--- src/rtl/vector_loader_if.sv ---
`default_nettype none
// +--------------------------------------------------------------------------+
// | vector_loader_if                                                         |
// | Command/UART-byte inputs and vector-A memory write port of the loader.   |
// | Revision: 1.0                                                            |
// +--------------------------------------------------------------------------+
interface vector_loader_if #(
  parameter int ADDR_WIDTH = 10
);
  logic [1:0]            command;
  logic [7:0]            byte_received;
  logic                  rx_data_ready;
  logic                  coprocessor_busy;
  logic                  mem_we;
  logic [ADDR_WIDTH-1:0] mem_addr;
  logic [7:0]            mem_din;
  logic                  load_done;
  logic                  load_error;
  logic [ADDR_WIDTH:0]   bytes_loaded;

  // Decoder / UART / memory side
  modport master (
    output command, byte_received, rx_data_ready,
    input  coprocessor_busy, mem_we, mem_addr, mem_din,
    input  load_done, load_error, bytes_loaded
  );

  // Loader side
  modport slave (
    input  command, byte_received, rx_data_ready,
    output coprocessor_busy, mem_we, mem_addr, mem_din,
    output load_done, load_error, bytes_loaded
  );
endinterface
`default_nettype wire

--- src/rtl/vector_loader.sv ---
`default_nettype none
// +--------------------------------------------------------------------------+
// | vector_loader                                                            |
// | Streams N_ELEMENTS UART bytes into vector-A memory on a READ_A command.  |
// | Revision: 1.0                                                            |
// +--------------------------------------------------------------------------+
module vector_loader #(
  parameter int N_ELEMENTS     = 1024,
  parameter int ADDR_WIDTH     = 10,
  parameter int TIMEOUT_CYCLES = 100_000_000
) (
  input  logic          clk,
  input  logic          rst,
  vector_loader_if.slave bus
);

  localparam logic [1:0] c_st_idle  = 2'd0;
  localparam logic [1:0] c_st_load  = 2'd1;
  localparam logic [1:0] c_st_done  = 2'd2;
  localparam logic [1:0] c_st_error = 2'd3;

  localparam logic [1:0] c_cmd_read_a = 2'd1;

  localparam int                    c_tmr_w    = $clog2(TIMEOUT_CYCLES);
  localparam logic [c_tmr_w-1:0]    c_tmr_last = c_tmr_w'(TIMEOUT_CYCLES - 1);
  localparam logic [ADDR_WIDTH:0]   c_n_total  = (ADDR_WIDTH+1)'(N_ELEMENTS);

  logic [1:0]            r_state;
  logic [c_tmr_w-1:0]    r_tmr;
  logic [ADDR_WIDTH:0]   r_bytes;
  logic                  r_busy;
  logic                  r_mem_we;
  logic [ADDR_WIDTH-1:0] r_mem_addr;
  logic [7:0]            r_mem_din;
  logic                  r_load_done;
  logic                  r_load_error;
  logic [ADDR_WIDTH:0]   w_bytes_next;

  assign w_bytes_next = r_bytes + 1'b1;

  always_ff @(posedge clk) begin
    if (rst) begin
      r_state      <= c_st_idle;
      r_tmr        <= '0;
      r_bytes      <= '0;
      r_busy       <= 1'b0;
      r_mem_we     <= 1'b0;
      r_mem_addr   <= '0;
      r_mem_din    <= '0;
      r_load_done  <= 1'b0;
      r_load_error <= 1'b0;
    end else begin
      r_mem_we    <= 1'b0;
      r_load_done <= 1'b0;
      case (r_state)
        // A strobe coinciding with the command is its terminator: not stored.
        c_st_idle: begin
          if (bus.command == c_cmd_read_a) begin
            r_state      <= c_st_load;
            r_busy       <= 1'b1;
            r_bytes      <= '0;
            r_load_error <= 1'b0;
            r_tmr        <= '0;
          end
        end
        c_st_load: begin
          if (bus.rx_data_ready) begin
            r_mem_we   <= 1'b1;
            r_mem_addr <= r_bytes[ADDR_WIDTH-1:0];
            r_mem_din  <= bus.byte_received;
            r_bytes    <= w_bytes_next;
            r_tmr      <= '0;
            if (w_bytes_next == c_n_total) begin
              r_state     <= c_st_done;
              r_busy      <= 1'b0;
              r_load_done <= 1'b1;
            end
          end else if (r_tmr == c_tmr_last) begin
            r_state      <= c_st_error;
            r_busy       <= 1'b0;
            r_load_error <= 1'b1;
          end else begin
            r_tmr <= r_tmr + 1'b1;
          end
        end
        default: r_state <= c_st_idle;
      endcase
    end
  end

  assign bus.coprocessor_busy = r_busy;
  assign bus.mem_we           = r_mem_we;
  assign bus.mem_addr         = r_mem_addr;
  assign bus.mem_din          = r_mem_din;
  assign bus.load_done        = r_load_done;
  assign bus.load_error       = r_load_error;
  assign bus.bytes_loaded     = r_bytes;

endmodule
`default_nettype wire

--- src/flat_wrapper.sv ---
// flat-port wrapper written by rule: the top's interface ports become plain ports
module vector_loader_flat 
#(
  parameter int N_ELEMENTS     = 1024,
  parameter int ADDR_WIDTH     = 10,
  parameter int TIMEOUT_CYCLES = 100_000_000
)
  (clk, rst, bus_command, bus_byte_received, bus_rx_data_ready, bus_coprocessor_busy, bus_mem_we, bus_mem_addr, bus_mem_din, bus_load_done, bus_load_error, bus_bytes_loaded);
  vector_loader_if #(.ADDR_WIDTH(ADDR_WIDTH)) bus_i ();
  input  logic clk;
  input  logic rst;
  input wire logic [$bits(bus_i.command)-1:0] bus_command;
  input wire logic [$bits(bus_i.byte_received)-1:0] bus_byte_received;
  input wire logic [$bits(bus_i.rx_data_ready)-1:0] bus_rx_data_ready;
  output wire logic [$bits(bus_i.coprocessor_busy)-1:0] bus_coprocessor_busy;
  output wire logic [$bits(bus_i.mem_we)-1:0] bus_mem_we;
  output wire logic [$bits(bus_i.mem_addr)-1:0] bus_mem_addr;
  output wire logic [$bits(bus_i.mem_din)-1:0] bus_mem_din;
  output wire logic [$bits(bus_i.load_done)-1:0] bus_load_done;
  output wire logic [$bits(bus_i.load_error)-1:0] bus_load_error;
  output wire logic [$bits(bus_i.bytes_loaded)-1:0] bus_bytes_loaded;
  assign bus_i.command = bus_command;
  assign bus_i.byte_received = bus_byte_received;
  assign bus_i.rx_data_ready = bus_rx_data_ready;
  assign bus_coprocessor_busy = bus_i.coprocessor_busy;
  assign bus_mem_we = bus_i.mem_we;
  assign bus_mem_addr = bus_i.mem_addr;
  assign bus_mem_din = bus_i.mem_din;
  assign bus_load_done = bus_i.load_done;
  assign bus_load_error = bus_i.load_error;
  assign bus_bytes_loaded = bus_i.bytes_loaded;
  vector_loader #(.N_ELEMENTS(N_ELEMENTS), .ADDR_WIDTH(ADDR_WIDTH), .TIMEOUT_CYCLES(TIMEOUT_CYCLES)) u_core (.clk(clk), .rst(rst), .bus(bus_i));
endmodule
--- config.mk ---
export PLATFORM = ihp-sg13g2
export DESIGN_NAME = vector_loader_flat
export DESIGN_NICKNAME = d
export VERILOG_FILES = /design/src/rtl/vector_loader_if.sv /design/src/rtl/vector_loader.sv /design/src/flat_wrapper.sv
export SDC_FILE = /design/constraint.sdc
export NUM_CORES = 1
export LEC_CHECK = 0
export ABC_AREA = 1
export BUFFER_PORTS_ARGS = -buffer_cell sg13g2_buf_2
export CORE_ASPECT_RATIO = 0.6
export CORE_MARGIN = 25
export CORE_UTILIZATION = 56
export DETAILED_ROUTE_END_ITERATION = 6
export GPL_ROUTABILITY_DRIVEN = 0
export PLACE_DENSITY = 0.81
export RECOVER_POWER = 100
export SYNTH_ARGS = -nofsm -noshare
export SYNTH_HDL_FRONTEND = slang
export SYNTH_SLANG_ARGS = --single-unit
export TNS_END_PERCENT = 100
--- constraint.sdc ---
create_clock -name clk -period 1.9 [get_ports clk]
set_input_delay 0.285 -clock clk [delete_from_list [all_inputs] [get_ports clk]]
set_output_delay 0.285 -clock clk [all_outputs]
set_load 0.02 [all_outputs]
---- Word level (Yosys, flattened, before mapping) ----
Cells that the tools add are included.
Widths: inputs -> output; s select.
storage, ports and cells
  bits in registers ....................... 62
  bits of input ports ..................... 13
  word-level logic and storage cells ...... 57
cells by class
  add/subtract/negate cells ............... 2
  eq/ne operators ......................... 11
  mux-type cells .......................... 23
  bitwise gates (word level) .............. 2
  reductions and logical operators ........ 10
operator list
  kind                   count
  $mux 27                3
  $pmux 27 s2            1
  $add 27x1->27 const B  1
  $eq 27x27->1 const B   1
  $mux 11                2
  $pmux 11 s2            1
  $add 11x1->11 const B  1
  $eq 11x11->1 const B   1
  $mux 1                 9
  $reduce_and 3->1       3
  $mux 2                 4
  $reduce_and 4->1       2
  $ne 3x2->1 const B     2
  $eq 2x1->1 const B     2
  $ne 2x1->1 const B     2
  $ne 2x2->1 const B     2
  $pmux 1 s2             2
  $pmux 2 s2             1
  $ne 3x3->1 const B     1
  $reduce_or 3->1        1
  $logic_not 2->1        1
  $not 1->1              2
  $reduce_and 2->1       1
  $reduce_bool 2->1      1
  $reduce_or 2->1        1

---- Depth between registers and ports, before layout ----
Gate-level depths: netlist (run 1).
  depth after elaboration ................. 5
  depth in mapped cells ................... 14
  mapped depth without buffers ............ 14

---- Worst setup path after synthesis (run 1) ----
OpenSTA, ideal clock, no wires.
  path type ............................... register -> register
  start ................................... register u_core.r_bytes[0] (netlist: u_core.bus.bytes_loaded[0])
  end ..................................... register u_core.r_busy (netlist: u_core.bus.coprocessor_busy)
  setup time .............................. 0.120 ns
  data arrival time ....................... 1.328 ns
  path slack .............................. 0.452 ns
  cell stages (with the launch flop) ...... 15
  buffers on the path ..................... 0
  cell sequence ........................... dfrbpq_1 nand2_1 nor2_2 nand2_1 nor2_2 nand3_1 nor2_1 nand2_1 nor2_1 nand2b_1 nand2_1 nand2_1 nor2_1 nor2_1 nor2_1
on the way
  word-level cells in the longest chain between the ends .. 4
RTL lines
  element                            line                 text
  start, declared                    vector_loader.sv:30  logic [ADDR_WIDTH:0] r_bytes;
  start signal, assigned             vector_loader.sv:71  r_bytes <= w_bytes_next;
  $add 11x1->11                      vector_loader.sv:39  assign w_bytes_next = r_bytes + 1'b1;
  $eq 11x11->1                       vector_loader.sv:73  if (w_bytes_next == c_n_total) begin
  $ne 3x2->1 (no source line)        -
  $reduce_and 4->1 (no source line)  -
  end signal, assigned               vector_loader.sv:46  r_busy <= 1'b0;
  end signal, assigned               vector_loader.sv:75  r_busy <= 1'b0;
  end signal, assigned               vector_loader.sv:80  r_busy <= 1'b0;
  end, declared                      vector_loader.sv:31  logic r_busy;
No other way between the ends.
A chain may end at the register's enable or synchronous reset.

---- Final worst setup path (run 1) ----
Ends and elaborated chain as after synthesis.

==> results of run 1 <==
-- final timing paths --
check / start / endpoint / slack, ps / depth (start not counted)
hold / removal: rst / u_core.bus.bytes_loaded[6] / 110 / 2
setup / recovery: u_core.bus.bytes_loaded[0] / u_core.bus.coprocessor_busy / 210 / 14
hold reg to reg: u_core.bus.mem_din[5] / u_core.bus.mem_din[5] / 290 / 2
setup reg to reg: u_core.bus.bytes_loaded[0] / u_core.bus.coprocessor_busy / 210 / 14
-- layer usage --
metal | vias to the layer above | part of all wire | global-route usage | routed length, µm
Metal1 | 1361 | - | - | -
Metal2 | 1119 | 0.48 | 0.1376 | 4684
Metal3 | 40 | 0.50 | 0.1133 | 4848
Metal4 | 0 | 0.016 | 0.0006122 | 158
Metal5 | - | 0 | 0 | 0
-- report_power, final --
group / total, W / switching, W / internal [W]
logic: 0.000162 / 0.000116 / 0.0000460
clock network: 0.000994 / 0.000358 / 0.000636
registers: 0.00182 / 0.0000123 / 0.00181
-- logic make-up (layout without fill, tap and decap cells) --
| logic type | after synthesis | after routing | share of synthesized area |
|---|---|---|---|
| compound gates | 73 | 73 | 0.1278 |
| xor+xnor | 1 | 1 | 0.002741 |
| buf+inv | 54 | 126 | 0.05961 |
| flops | 62 | 62 | 0.5735 |
| other cells | 1 | 62 | 0.001370 |
| simple gates | 152 | 152 | 0.2350 |
-- sequential cells by signal, indices dropped and copies added, names as in the netlist --
signal,flops
u_core.bus.bytes_loaded,11
u_core.bus.coprocessor_busy,1
u_core.bus.load_done,1
u_core.bus.load_error,1
u_core.bus.mem_addr,10
u_core.bus.mem_din,8
u_core.bus.mem_we,1
u_core.r_state,2
u_core.r_tmr,27
-- cells in the mapped netlist --
| cell type | instances |
|---|---|
| a21o_1 | 1 |
| a21oi_1 | 38 |
| a221oi_1 | 1 |
| a22oi_1 | 3 |
| and2_1 | 6 |
| and3_1 | 3 |
| buf_1 | 9 |
| dfrbpq_1 | 62 |
| inv_1 | 44 |
| inv_4 | 1 |
| nand2_1 | 40 |
| nand2_2 | 2 |
| nand2b_1 | 6 |
| nand3_1 | 12 |
| nand4_1 | 1 |
| nor2_1 | 51 |
| nor2_2 | 4 |
| nor2b_1 | 5 |
| nor3_1 | 20 |
| nor3_2 | 1 |
| o21ai_1 | 30 |
| or2_1 | 1 |
| tiehi | 1 |
| xor2_1 | 1 |
-- layout make-up --
cell class | instances | area (µm²) | share of cell area
Clock buffer | 17 | 391.9 | 0.05992
Inverter | 45 | 250.4 | 0.03828
Sequential cell | 62 | 3037 | 0.4644
Tie cell | 62 | 450.0 | 0.06879
Clock inverter | 2 | 10.89 | 0.001664
Multi-Input combinational cell | 226 | 1929 | 0.2949
Timing Repair Buffer | 62 | 471.7 | 0.07212
-- critical path, stage by stage (launching register included) --
cell and delay, ps:
dfrbpq_1 220, nand2_1 110, nor2_2 90, nand2_1 110, nor2_2 110, nand3_1 150, nor2_1 140, nand2_1 130
nor2_1 110, nand2b_1 110, nand2_1 60, nand2_1 70, nor2_1 60, nor2_1 40, nor2_1 50
-- per-stage QoR --
stage	setup WS, ps	utilization
after floorplan	451.6	-
after global placement	257.8	0.6923
after detailed placement	225.4	0.6923
after CTS	250.0	0.7372
after global routing	35.48	0.7298
final	205.9	0.7298
-- cells in the final DEF (no fill, tap or decap), drive strengths merged --
master  instances
nand2b          6
nand4           1
a21oi          38
nand3          12
xor2            1
nor3           21
o21ai          30
nand2          42
dfrbpq         62
or2             1
a21o            1
a22oi           3
nor2           55
and3            3
and2            6
nor2b           5
buf            79
a221oi          1
tiehi          62
inv            47
==> reports/results.tsv, run 1 <==
stage	metric	value	unit
clock_network	H-tree Lvls	4	
detailed_routing	final wirelength	9691	µm
yosys	syn avg cell area	15.44	µm²
die	core box area	0.008963	mm²
clock_network	Resize count post-CTS	0	
sta	RSZ-0062 raised after global routing	false	
global_routing	first-pass GRT wire length	15540	µm
yosys	Cells after Synth	343	
sta	endpoints failing setup	0	
sta	fmax	0.5903	GHz
layout	Antenna Cells	0	
sta	Final Cycle Share	0.8916	
clock_network	clock latency on the worst-skew pair	330	ps
die	Die W	175.6	µm
layout	fin nets	489	
detailed_routing	via count	2520	
sta	measured slew at the worst slew-check pin	245.9	ps
sta	Worst Skew	1.918	ps
global_routing	antenna violations before repair	0	
clock_network	CTS hold repair buffers	0	
setup_path	WP data required	2110	ps
layout	design area	0.006541	mm²
die	Site Rows	19	
placed_design	Placed Cells	457	
sta	Slew Viols, Final	0	
power	Leak	176.3	nW
outcome	status	finished, violations left	
die	initial cell density of the core	0.5909	
yosys	Synth top area share	0.5735	
setup_path	CP max FO	5	
die	# Taps	0	
yosys	Mapped Area	0.005296	mm²
clock_network	CTS tree	done	
yosys	Distinct cells, synth	24	
yosys	Yosys reg bits	62	
clock_network	post-CTS setup buffers	0	
layout	filler instances	440	
sta	final hold slack	107.8	ps
power	VDD IR max	12.05	mV
min_path	Tightest Hold Check Type	in -> reg	
die	Die Y-Extent	125.3	µm
outcome	failing checks	fanout limit	
sta	max-fanout violation count	1	
detailed_routing	drt pass-1 iters	4	
setup_path	Worst EP arrival	1900	ps
yosys	Area contributors post-synth	dfrbpq_1 57%, nor2_1 7.0%, a21oi_1 6.5%	
detailed_routing	Routed wire per std cell	20.36	µm
detailed_routing	Vias/cell	5.294	
power	pwr dens	455.4	mW/mm²
power	Design Power	0.002979	W
global_routing	largest net degree at the start of global routing	17	
clock_network	clock sinks	62	
setup_path	Setup crit end kind	flop	
clock_network	Clk pin slew, worst setup/hold paths	30	ps
setup_path	CP Class	reg -> reg	
global_routing	vias in the first global route	2641	
sta	Final Hold Fails	0	
sta	setup TNS	0	ps
layout	area grow syn2layout	23.50	%
die	io pins	46	
yosys	post-synthesis sequential area ratio	0.5735	
clock_network	Num CTS Buffers	17	
detailed_routing	drc violations	0	
placed_design	I/O Buffers	45	
clock_network	Clock Tree Root	buf_4	
placed_design	hpwl dp	7747	µm
sta	min cycle time layout	1694	ps
detailed_routing	First DRT Iteration DRCs	120	
setup_path	CP Launch Type	flop	
yosys	area leader, netlist	dfrbpq_1	
yosys	Synth Warn #	1	
flow_run	max cap viols	0	
layout	Final Non-Filler Cells	476	
layout	layout cell share with drive strength beyond 1	0.07353	
global_routing	GRT Util Overall	0.06227	
die	die area	0.02200	mm²
clock_network	clock buffer depth	2	
global_routing	total gr overflow	0	
detailed_routing	Final ANT Viol Nets	0	
sta	Max-slew headroom	0.9020	
placed_design	Placement Cell Area	0.006205	mm²
(Power assumes the default switching activity.)
==> run 2, diff against run 1 <==
--- a/config.mk
+++ b/config.mk
@@ -6,11 +6,11 @@
 export NUM_CORES = 1
 export LEC_CHECK = 0
 export ABC_AREA = 1
-export BUFFER_PORTS_ARGS = -buffer_cell sg13g2_buf_2
 export CORE_ASPECT_RATIO = 0.6
 export CORE_MARGIN = 25
-export CORE_UTILIZATION = 56
+export CORE_UTILIZATION = 61
 export DETAILED_ROUTE_END_ITERATION = 6
+export DONT_BUFFER_PORTS = 1
 export GPL_ROUTABILITY_DRIVEN = 0
 export PLACE_DENSITY = 0.81
 export RECOVER_POWER = 100
==> reports/results.tsv, run 2 (synthesis results as in run 1) <==
stage	metric	value	unit	change
setup_path	Worst EP arrival	1960	ps	was 1900 ps
clock_network	CTS tree	done		unchanged
die	die area	0.02081	mm²	was 0.02200 mm²
power	clock share of power	0.336		was 0.334
power	VDD IR max	5.740	mV	was 12.05 mV
detailed_routing	via count	2443		was 2,520
outcome	failing checks	fanout limit		unchanged
layout	commonest non-fill, non-tap cell in the layout	tiehi		
layout	final core utilization	0.7693		was 0.7298
sta	Final Hold Fails	0		unchanged
setup_path	Reg2Reg Capture Point	u_core.bus.coprocessor_busy		unchanged
sta	Max-slew headroom	0.9078		was 0.9020
placed_design	I/O Buffers	0		was 45
clock_network	Clk pin slew, worst setup/hold paths	30	ps	about the same
layout	area grow syn2layout	18.12	%	was 23.50%
sta	Worst Skew	3.204	ps	was 1.918 ps
sta	setup TNS	0	ps	unchanged
sta	measured slew at the worst slew-check pin	231.2	ps	was 245.9 ps
setup_path	flop-to-flop setup slack	150	ps	was 210 ps
flow_run	max cap viols	0		unchanged
layout	fin nets	447		was 489
die	core box area	0.008132	mm²	was 0.008963 mm²
setup_path	CP Launch Type	flop		unchanged
power	P_sw	0.0004849	W	was 0.0004855 W
detailed_routing	Final ANT Viol Nets	0		unchanged
power	sequential share of power	0.622		was 0.612
sta	min cycle time layout	1755	ps	was 1694 ps
die	Site Rows	18		was 19
clock_network	Clock Tree Root	buf_4		unchanged
global_routing	first-pass GRT wire length	15190	µm	was 15,540 µm
power	pwr dens	474.5	mW/mm²	was 455.4 mW/mm²
global_routing	GRT Util Overall	0.06578		was 0.06227
min_path	Hold Crit Start	rst		unchanged
min_path	Worst Hold End	u_core.bus.load_error		was u_core.bus.bytes_loaded[6]
setup_path	most used cell, CP	nand2_1		
setup_path	worst r2r src	u_core.bus.bytes_loaded[1]		was u_core.bus.bytes_loaded[0]
detailed_routing	routed length on Metal2	4717	µm	was 4684 µm
die	Die W	170.3	µm	was 175.6 µm
detailed_routing	final wirelength	9786	µm	was 9691 µm
clock_network	clock sinks	62		unchanged
setup_path	crit-path cells	nand2_1 > nor2_2 > nand2_1 > nor2_2 > nand3_1 > nor2_2 > nand2_1 > nor2_1 > nand2b_1 > nand2_1 > nand2_1 > nor2_1 > nor2_1 > nor2_1		was nand2_1 > nor2_2 > nand2_1 > nor2_2 > nand3_1 > nor2_1 > nand2_1 > nor2_1 > nand2b_1 > nand2_1 > nand2_1 > nor2_1 > nor2_1 > nor2_1
die	Die Y-Extent	122.2	µm	was 125.3 µm
min_path	Cells on Worst Hold Path	1		was 2
detailed_routing	routed wl Metal3	4771	µm	was 4848 µm
setup_path	CP Class	reg -> reg		unchanged
global_routing	total gr overflow	0		unchanged
global_routing	vias in the first global route	2516		was 2,641
placed_design	hpwl dp	7490	µm	was 7747 µm
outcome	status	finished, violations left		unchanged
clock_network	clock buffer depth	2		unchanged
detailed_routing	drt pass-1 iters	4		unchanged
setup_path	Slowest-stage cell, CP	dfrbpq_1		unchanged
setup_path	WP data required	2110	ps	about the same
power	Switching Share	0.1633		was 0.1630
detailed_routing	Metal4 wire length	274	µm	was 158 µm
layout	Most flops, register	u_core.r_tmr		unchanged
power	P_int	0.002484	W	was 0.002493 W
sta	endpoints failing setup	0		unchanged
clock_network	post-CTS setup buffers	0		unchanged
layout	Antenna Cells	0		unchanged
layout	Largest register FFs	27		unchanged
sta	fmax	0.5699	GHz	was 0.5903 GHz
sta	max-fanout violation count	1		unchanged
clock_network	H-tree Lvls	4		unchanged
clock_network	clock latency on the worst-skew pair	330	ps	about the same
setup_path	CP max FO	3		was 5
detailed_routing	Vias/cell	5.629		was 5.294
power	Logic pwr share	0.043		was 0.054
die	initial cell density of the core	0.6513		was 0.5909
setup_path	Crit path largest cell delay	260	ps	was 220 ps
layout	layout cell share with drive strength beyond 1	0.05760		was 0.07353
sta	Slew Viols, Final	0		unchanged
global_routing	largest net degree at the start of global routing	17		unchanged
power	Leak	147.5	nW	was 176.3 nW
setup_path	Setup crit end kind	flop		unchanged
detailed_routing	drc violations	0		unchanged
layout	commonest non-fill, non-tap cells in the layout	62 x tiehi, 61 x dfrbpq_1, 51 x nor2_1, 46 x inv_1, 41 x nand2_1		was 62 x dfrbpq_1, 62 x tiehi, 52 x nor2_1, 50 x buf_1, 46 x inv_1
detailed_routing	First DRT Iteration DRCs	107		was 120
die	# Taps	0		unchanged
detailed_routing	Routed wire per std cell	22.55	µm	was 20.36 µm
setup_path	worst r2r path cells	14		unchanged
sta	Final Cycle Share	0.9236		was 0.8916
die	io pins	46		unchanged
min_path	Tightest Hold Check Type	in -> reg		unchanged
global_routing	antenna violations before repair	0		unchanged
clock_network	Num CTS Buffers	17		unchanged
==> run 2: cell types whose count changed in the layout (fill, tap and decap cells not counted) <==
cell	before	now
buf_1	50	16
buf_2	12	0
dlygate4sd3_1	0	4
dfrbpq_1	62	61
dfrbpq_2	0	1
nor2_1	52	51
nor2_2	3	4
==> run 2: routing by layer <==
| metal | share of wire | global-route usage | vias to the layer above |
|---|---|---|---|
| Metal2 | 0.48 | 0.1488 | 1073 |
| Metal5 | 0.0024 | 0 | - |
| Metal3 | 0.49 | 0.1179 | 82 |
| Metal4 | 0.028 | 0 | 7 |
| Metal1 | - | - | 1281 |
==> run 2: power groups by stage <==
stage	combinational (W)	clock (W)	sequential (W)
floorplan	0.0000882	0	0.00185
global placement	0.000112	0	0.00186
detailed placement	0.000115	0	0.00186
CTS	0.000117	0.00101	0.00185
global route	0.000143	0.00107	0.00185
finish	0.000126	0.000997	0.00185
==> run 2: how the worst max path moves through the flow <==
stage,from,slack [ps],cells after the start,endpoint
after detailed placement,u_core.bus.bytes_loaded[0],170,14,u_core.bus.coprocessor_busy
final,u_core.bus.bytes_loaded[1],150,14,u_core.bus.coprocessor_busy
after global placement,u_core.bus.bytes_loaded[0],290,14,u_core.bus.coprocessor_busy
after CTS,u_core.bus.bytes_loaded[0],140,14,u_core.bus.coprocessor_busy
after global routing,u_core.bus.bytes_loaded[1],-20,14,u_core.bus.coprocessor_busy
after floorplan,u_core.bus.bytes_loaded[0],450,14,u_core.bus.coprocessor_busy
==> run 2: critical path, delay by kind of cell (launching register included) <==
family	cells	cell delay (ps)
simple gates	14	1380
flops	1	260
==> run 2: cell type report <==
type	instances	area (µm²)
multi-input cells	226	1932
clock inverters	2	10.89
tie cells	62	450.0
repair buffers	20	181.4
clock buffers	17	391.9
fillers	349	1876
flip-flops and latches	62	3039
inverters	45	250.4
==> run 2: what timing repair did <==
item	CTS	global route
hold buffers	0	4
endpoints found under the setup margin	0	3
gates resized for setup	0	2
hold endpoints to repair	0	3
==> run 2: per-stage QoR <==
stage	area [µm²]	instances	setup WS [ps]	hold WS [ps]	power, W
3_5_place_dp	5790	411	170.1	281.7	0.001979
4_1_cts	6193	430	137.7	11.34	0.002975
2_1_floorplan	5739	404	451.6	264.6	0.001943
5_1_grt	6256	434	-23.84	-2.980	0.003059
6_report	6256	434	145.2	19.67	0.002969
3_3_place_gp	5790	411	290.7	279.2	0.001975
==> run 3, diff against run 2 <==
--- a/config.mk
+++ b/config.mk
@@ -6,7 +6,7 @@
 export NUM_CORES = 1
 export LEC_CHECK = 0
 export ABC_AREA = 1
-export CORE_ASPECT_RATIO = 0.6
+export CORE_ASPECT_RATIO = 0.9
 export CORE_MARGIN = 25
 export CORE_UTILIZATION = 61
 export DETAILED_ROUTE_END_ITERATION = 6
==> reports/results.tsv, run 3 (synthesis results as in run 1) <==
stage	metric	value	unit	change
outcome	status	finished, violations left		unchanged
outcome	failing checks	fanout limit		unchanged
layout	filler instances	350		was 349
global_routing	largest net degree at the start of global routing	17		unchanged
layout	commonest non-fill, non-tap cell in the layout	tiehi		unchanged
layout	Reg area	0.003039	mm²	unchanged
sta	setup TNS	0	ps	unchanged
die	initial cell density of the core	0.6536		was 0.6513
die	# Taps	0		unchanged
min_path	Cells on Worst Hold Path	1		unchanged
power	pwr dens	477.2	mW/mm²	was 474.5 mW/mm²
setup_path	flop-to-flop setup slack	180	ps	was 150 ps
detailed_routing	Vias/cell	5.564		was 5.629
sta	Slew Viols, Final	0		unchanged
detailed_routing	drt pass-1 iters	5		was 4
layout	Most flops, register	u_core.r_tmr		unchanged
setup_path	CP max FO	3		unchanged
detailed_routing	Routed wire per std cell	22.43	µm	was 22.55 µm
detailed_routing	Final ANT Viol Nets	0		unchanged
sta	max-fanout violation count	1		unchanged
global_routing	total gr overflow	0		unchanged
sta	fmax	0.5813	GHz	was 0.5699 GHz
clock_network	post-CTS setup buffers	0		unchanged
setup_path	WP data required	2110	ps	about the same
power	VDD IR max	8.304	mV	was 5.740 mV
clock_network	clock latency on the worst-skew pair	330	ps	about the same
die	Site Rows	22		was 18
clock_network	Clock Tree Root	buf_4		unchanged
global_routing	vias in the first global route	2423		was 2,516
layout	layout cell share with drive strength beyond 1	0.05336		was 0.05760
die	die area	0.02051	mm²	was 0.02081 mm²
layout	area grow syn2layout	17.06	%	was 18.12%
layout	Antenna Cells	0		unchanged
sta	Worst Skew	4.809	ps	was 3.204 ps
setup_path	Setup crit end kind	flop		unchanged
layout	commonest non-fill, non-tap cells in the layout	62 x tiehi, 61 x dfrbpq_1, 52 x nor2_1, 46 x inv_1, 42 x nand2_1		was 62 x tiehi, 61 x dfrbpq_1, 51 x nor2_1, 46 x inv_1, 41 x nand2_1
detailed_routing	via count	2398		was 2,443
die	Die Y-Extent	138.4	µm	was 122.2 µm
placed_design	hpwl dp	7345	µm	was 7490 µm
sta	min cycle time layout	1720	ps	was 1755 ps
die	io pins	46		unchanged
sta	Max-slew headroom	0.9245		was 0.9078
layout	Largest register FFs	27		unchanged
power	Leak	148.9	nW	was 147.5 nW
sta	Final Cycle Share	0.9054		was 0.9236
detailed_routing	First DRT Iteration DRCs	146		was 107
sta	measured slew at the worst slew-check pin	189.3	ps	was 231.2 ps
global_routing	GRT Util Overall	0.06652		was 0.06578
sta	endpoints failing setup	0		unchanged
clock_network	clock sinks	62		unchanged
detailed_routing	drc violations	0		unchanged
clock_network	CTS tree	done		unchanged
die	core box area	0.008103	mm²	was 0.008132 mm²
sta	post-route worst setup slack	179.8	ps	was 145.2 ps
clock_network	clock buffer depth	2		unchanged
global_routing	first-pass GRT wire length	15010	µm	was 15,190 µm
detailed_routing	final wirelength	9666	µm	was 9786 µm
setup_path	Worst EP arrival	1930	ps	was 1960 ps
setup_path	worst r2r path cells	14		unchanged
placed_design	pre-CTS setup slack	226.3	ps	was 170.1 ps
die	Die W	148.2	µm	was 170.3 µm
setup_path	CP Launch Type	flop		unchanged
clock_network	H-tree Lvls	4		unchanged
clock_network	Num CTS Buffers	17		unchanged
layout	fin nets	444		was 447
clock_network	Clk pin slew, worst setup/hold paths	30	ps	about the same
flow_run	max cap viols	0		unchanged
sta	RSZ-0062 raised after global routing	false		
layout	footprint of the multi-input gates	0.001925	mm²	was 0.001932 mm²
placed_design	I/O Buffers	0		unchanged
min_path	Tightest Hold Check Type	in -> reg		unchanged
global_routing	antenna violations before repair	0		unchanged
sta	Final Hold Fails	0		unchanged
setup_path	CP Class	reg -> reg		unchanged
## run 3: cell types whose count changed in the layout (fill, tap and decap cells not counted), sizes merged
cell         previous run  this run
dlygate4sd3             4         1
## run 3: metrics by stage
step | area, µm² | hold WS, ps | instances | total power, W | util
floorplan | 5739 | 264.6 | 404 | 0.001943 | -
global placement | 5790 | 283.7 | 411 | 0.001976 | 0.7145
detailed placement | 5790 | 279.8 | 411 | 0.001978 | 0.7145
CTS | 6193 | 3.049 | 430 | 0.002975 | 0.7642
global route | 6200 | -2.266 | 431 | 0.003055 | 0.7651
finish | 6200 | 14.36 | 431 | 0.002959 | 0.7651
## run 3: metal layers
layer | GRT usage | wire, µm | part of all wire | vias up
Metal5 | 0 | 0 | 0 | -
Metal3 | 0.1138 | 4549 | 0.47 | 35
Metal1 | - | - | - | 1269
Metal4 | 0 | 145 | 0.015 | 0
Metal2 | 0.1563 | 4971 | 0.51 | 1094
## run 3: cell type report
cell class              instances  area share
inverters                      45     0.04039
clock inverters                 2    0.001756
tie cells                      62     0.07258
repair buffers                 17     0.02136
multi-input cells             226      0.3105
flip-flops and latches         62      0.4902
clock buffers                  17     0.06321
## run 3: power breakdown
| part | switching [W] | internal (W) |
|---|---|---|
| Combinational | 0.0000873 | 0.0000317 |
| Clock | 0.000358 | 0.000636 |
| Sequential | 0.0000336 | 0.00181 |
| Total | 0.000479 | 0.00248 |
## run 3: timing repair
item,4_1_cts,5_1_grt
endpoints found under the hold margin,0,3
endpoints found under the setup margin,0,1
resized for setup,0,1
hold buffers,0,1
## run 3: final timing paths
path	to	from
max	u_core.bus.coprocessor_busy	u_core.bus.bytes_loaded[1]
min	u_core.bus.bytes_loaded[0]	rst
max reg2reg	u_core.bus.coprocessor_busy	u_core.bus.bytes_loaded[1]
min reg2reg	u_core.r_tmr[1]	u_core.r_tmr[1]
## run 3: worst max-delay path, stage by stage (launching register included)
cell and delay (ps):
dfrbpq_1 260, nand2_1 140, nor2_2 90, nand2_1 110, nor2_2 100, nand3_1 140, nor2_1 160, nand2_1 120
nor2_1 110, nand2b_1 90, nand2_1 60, nand2_1 70, nor2_1 70, nor2_1 40, nor2_1 50
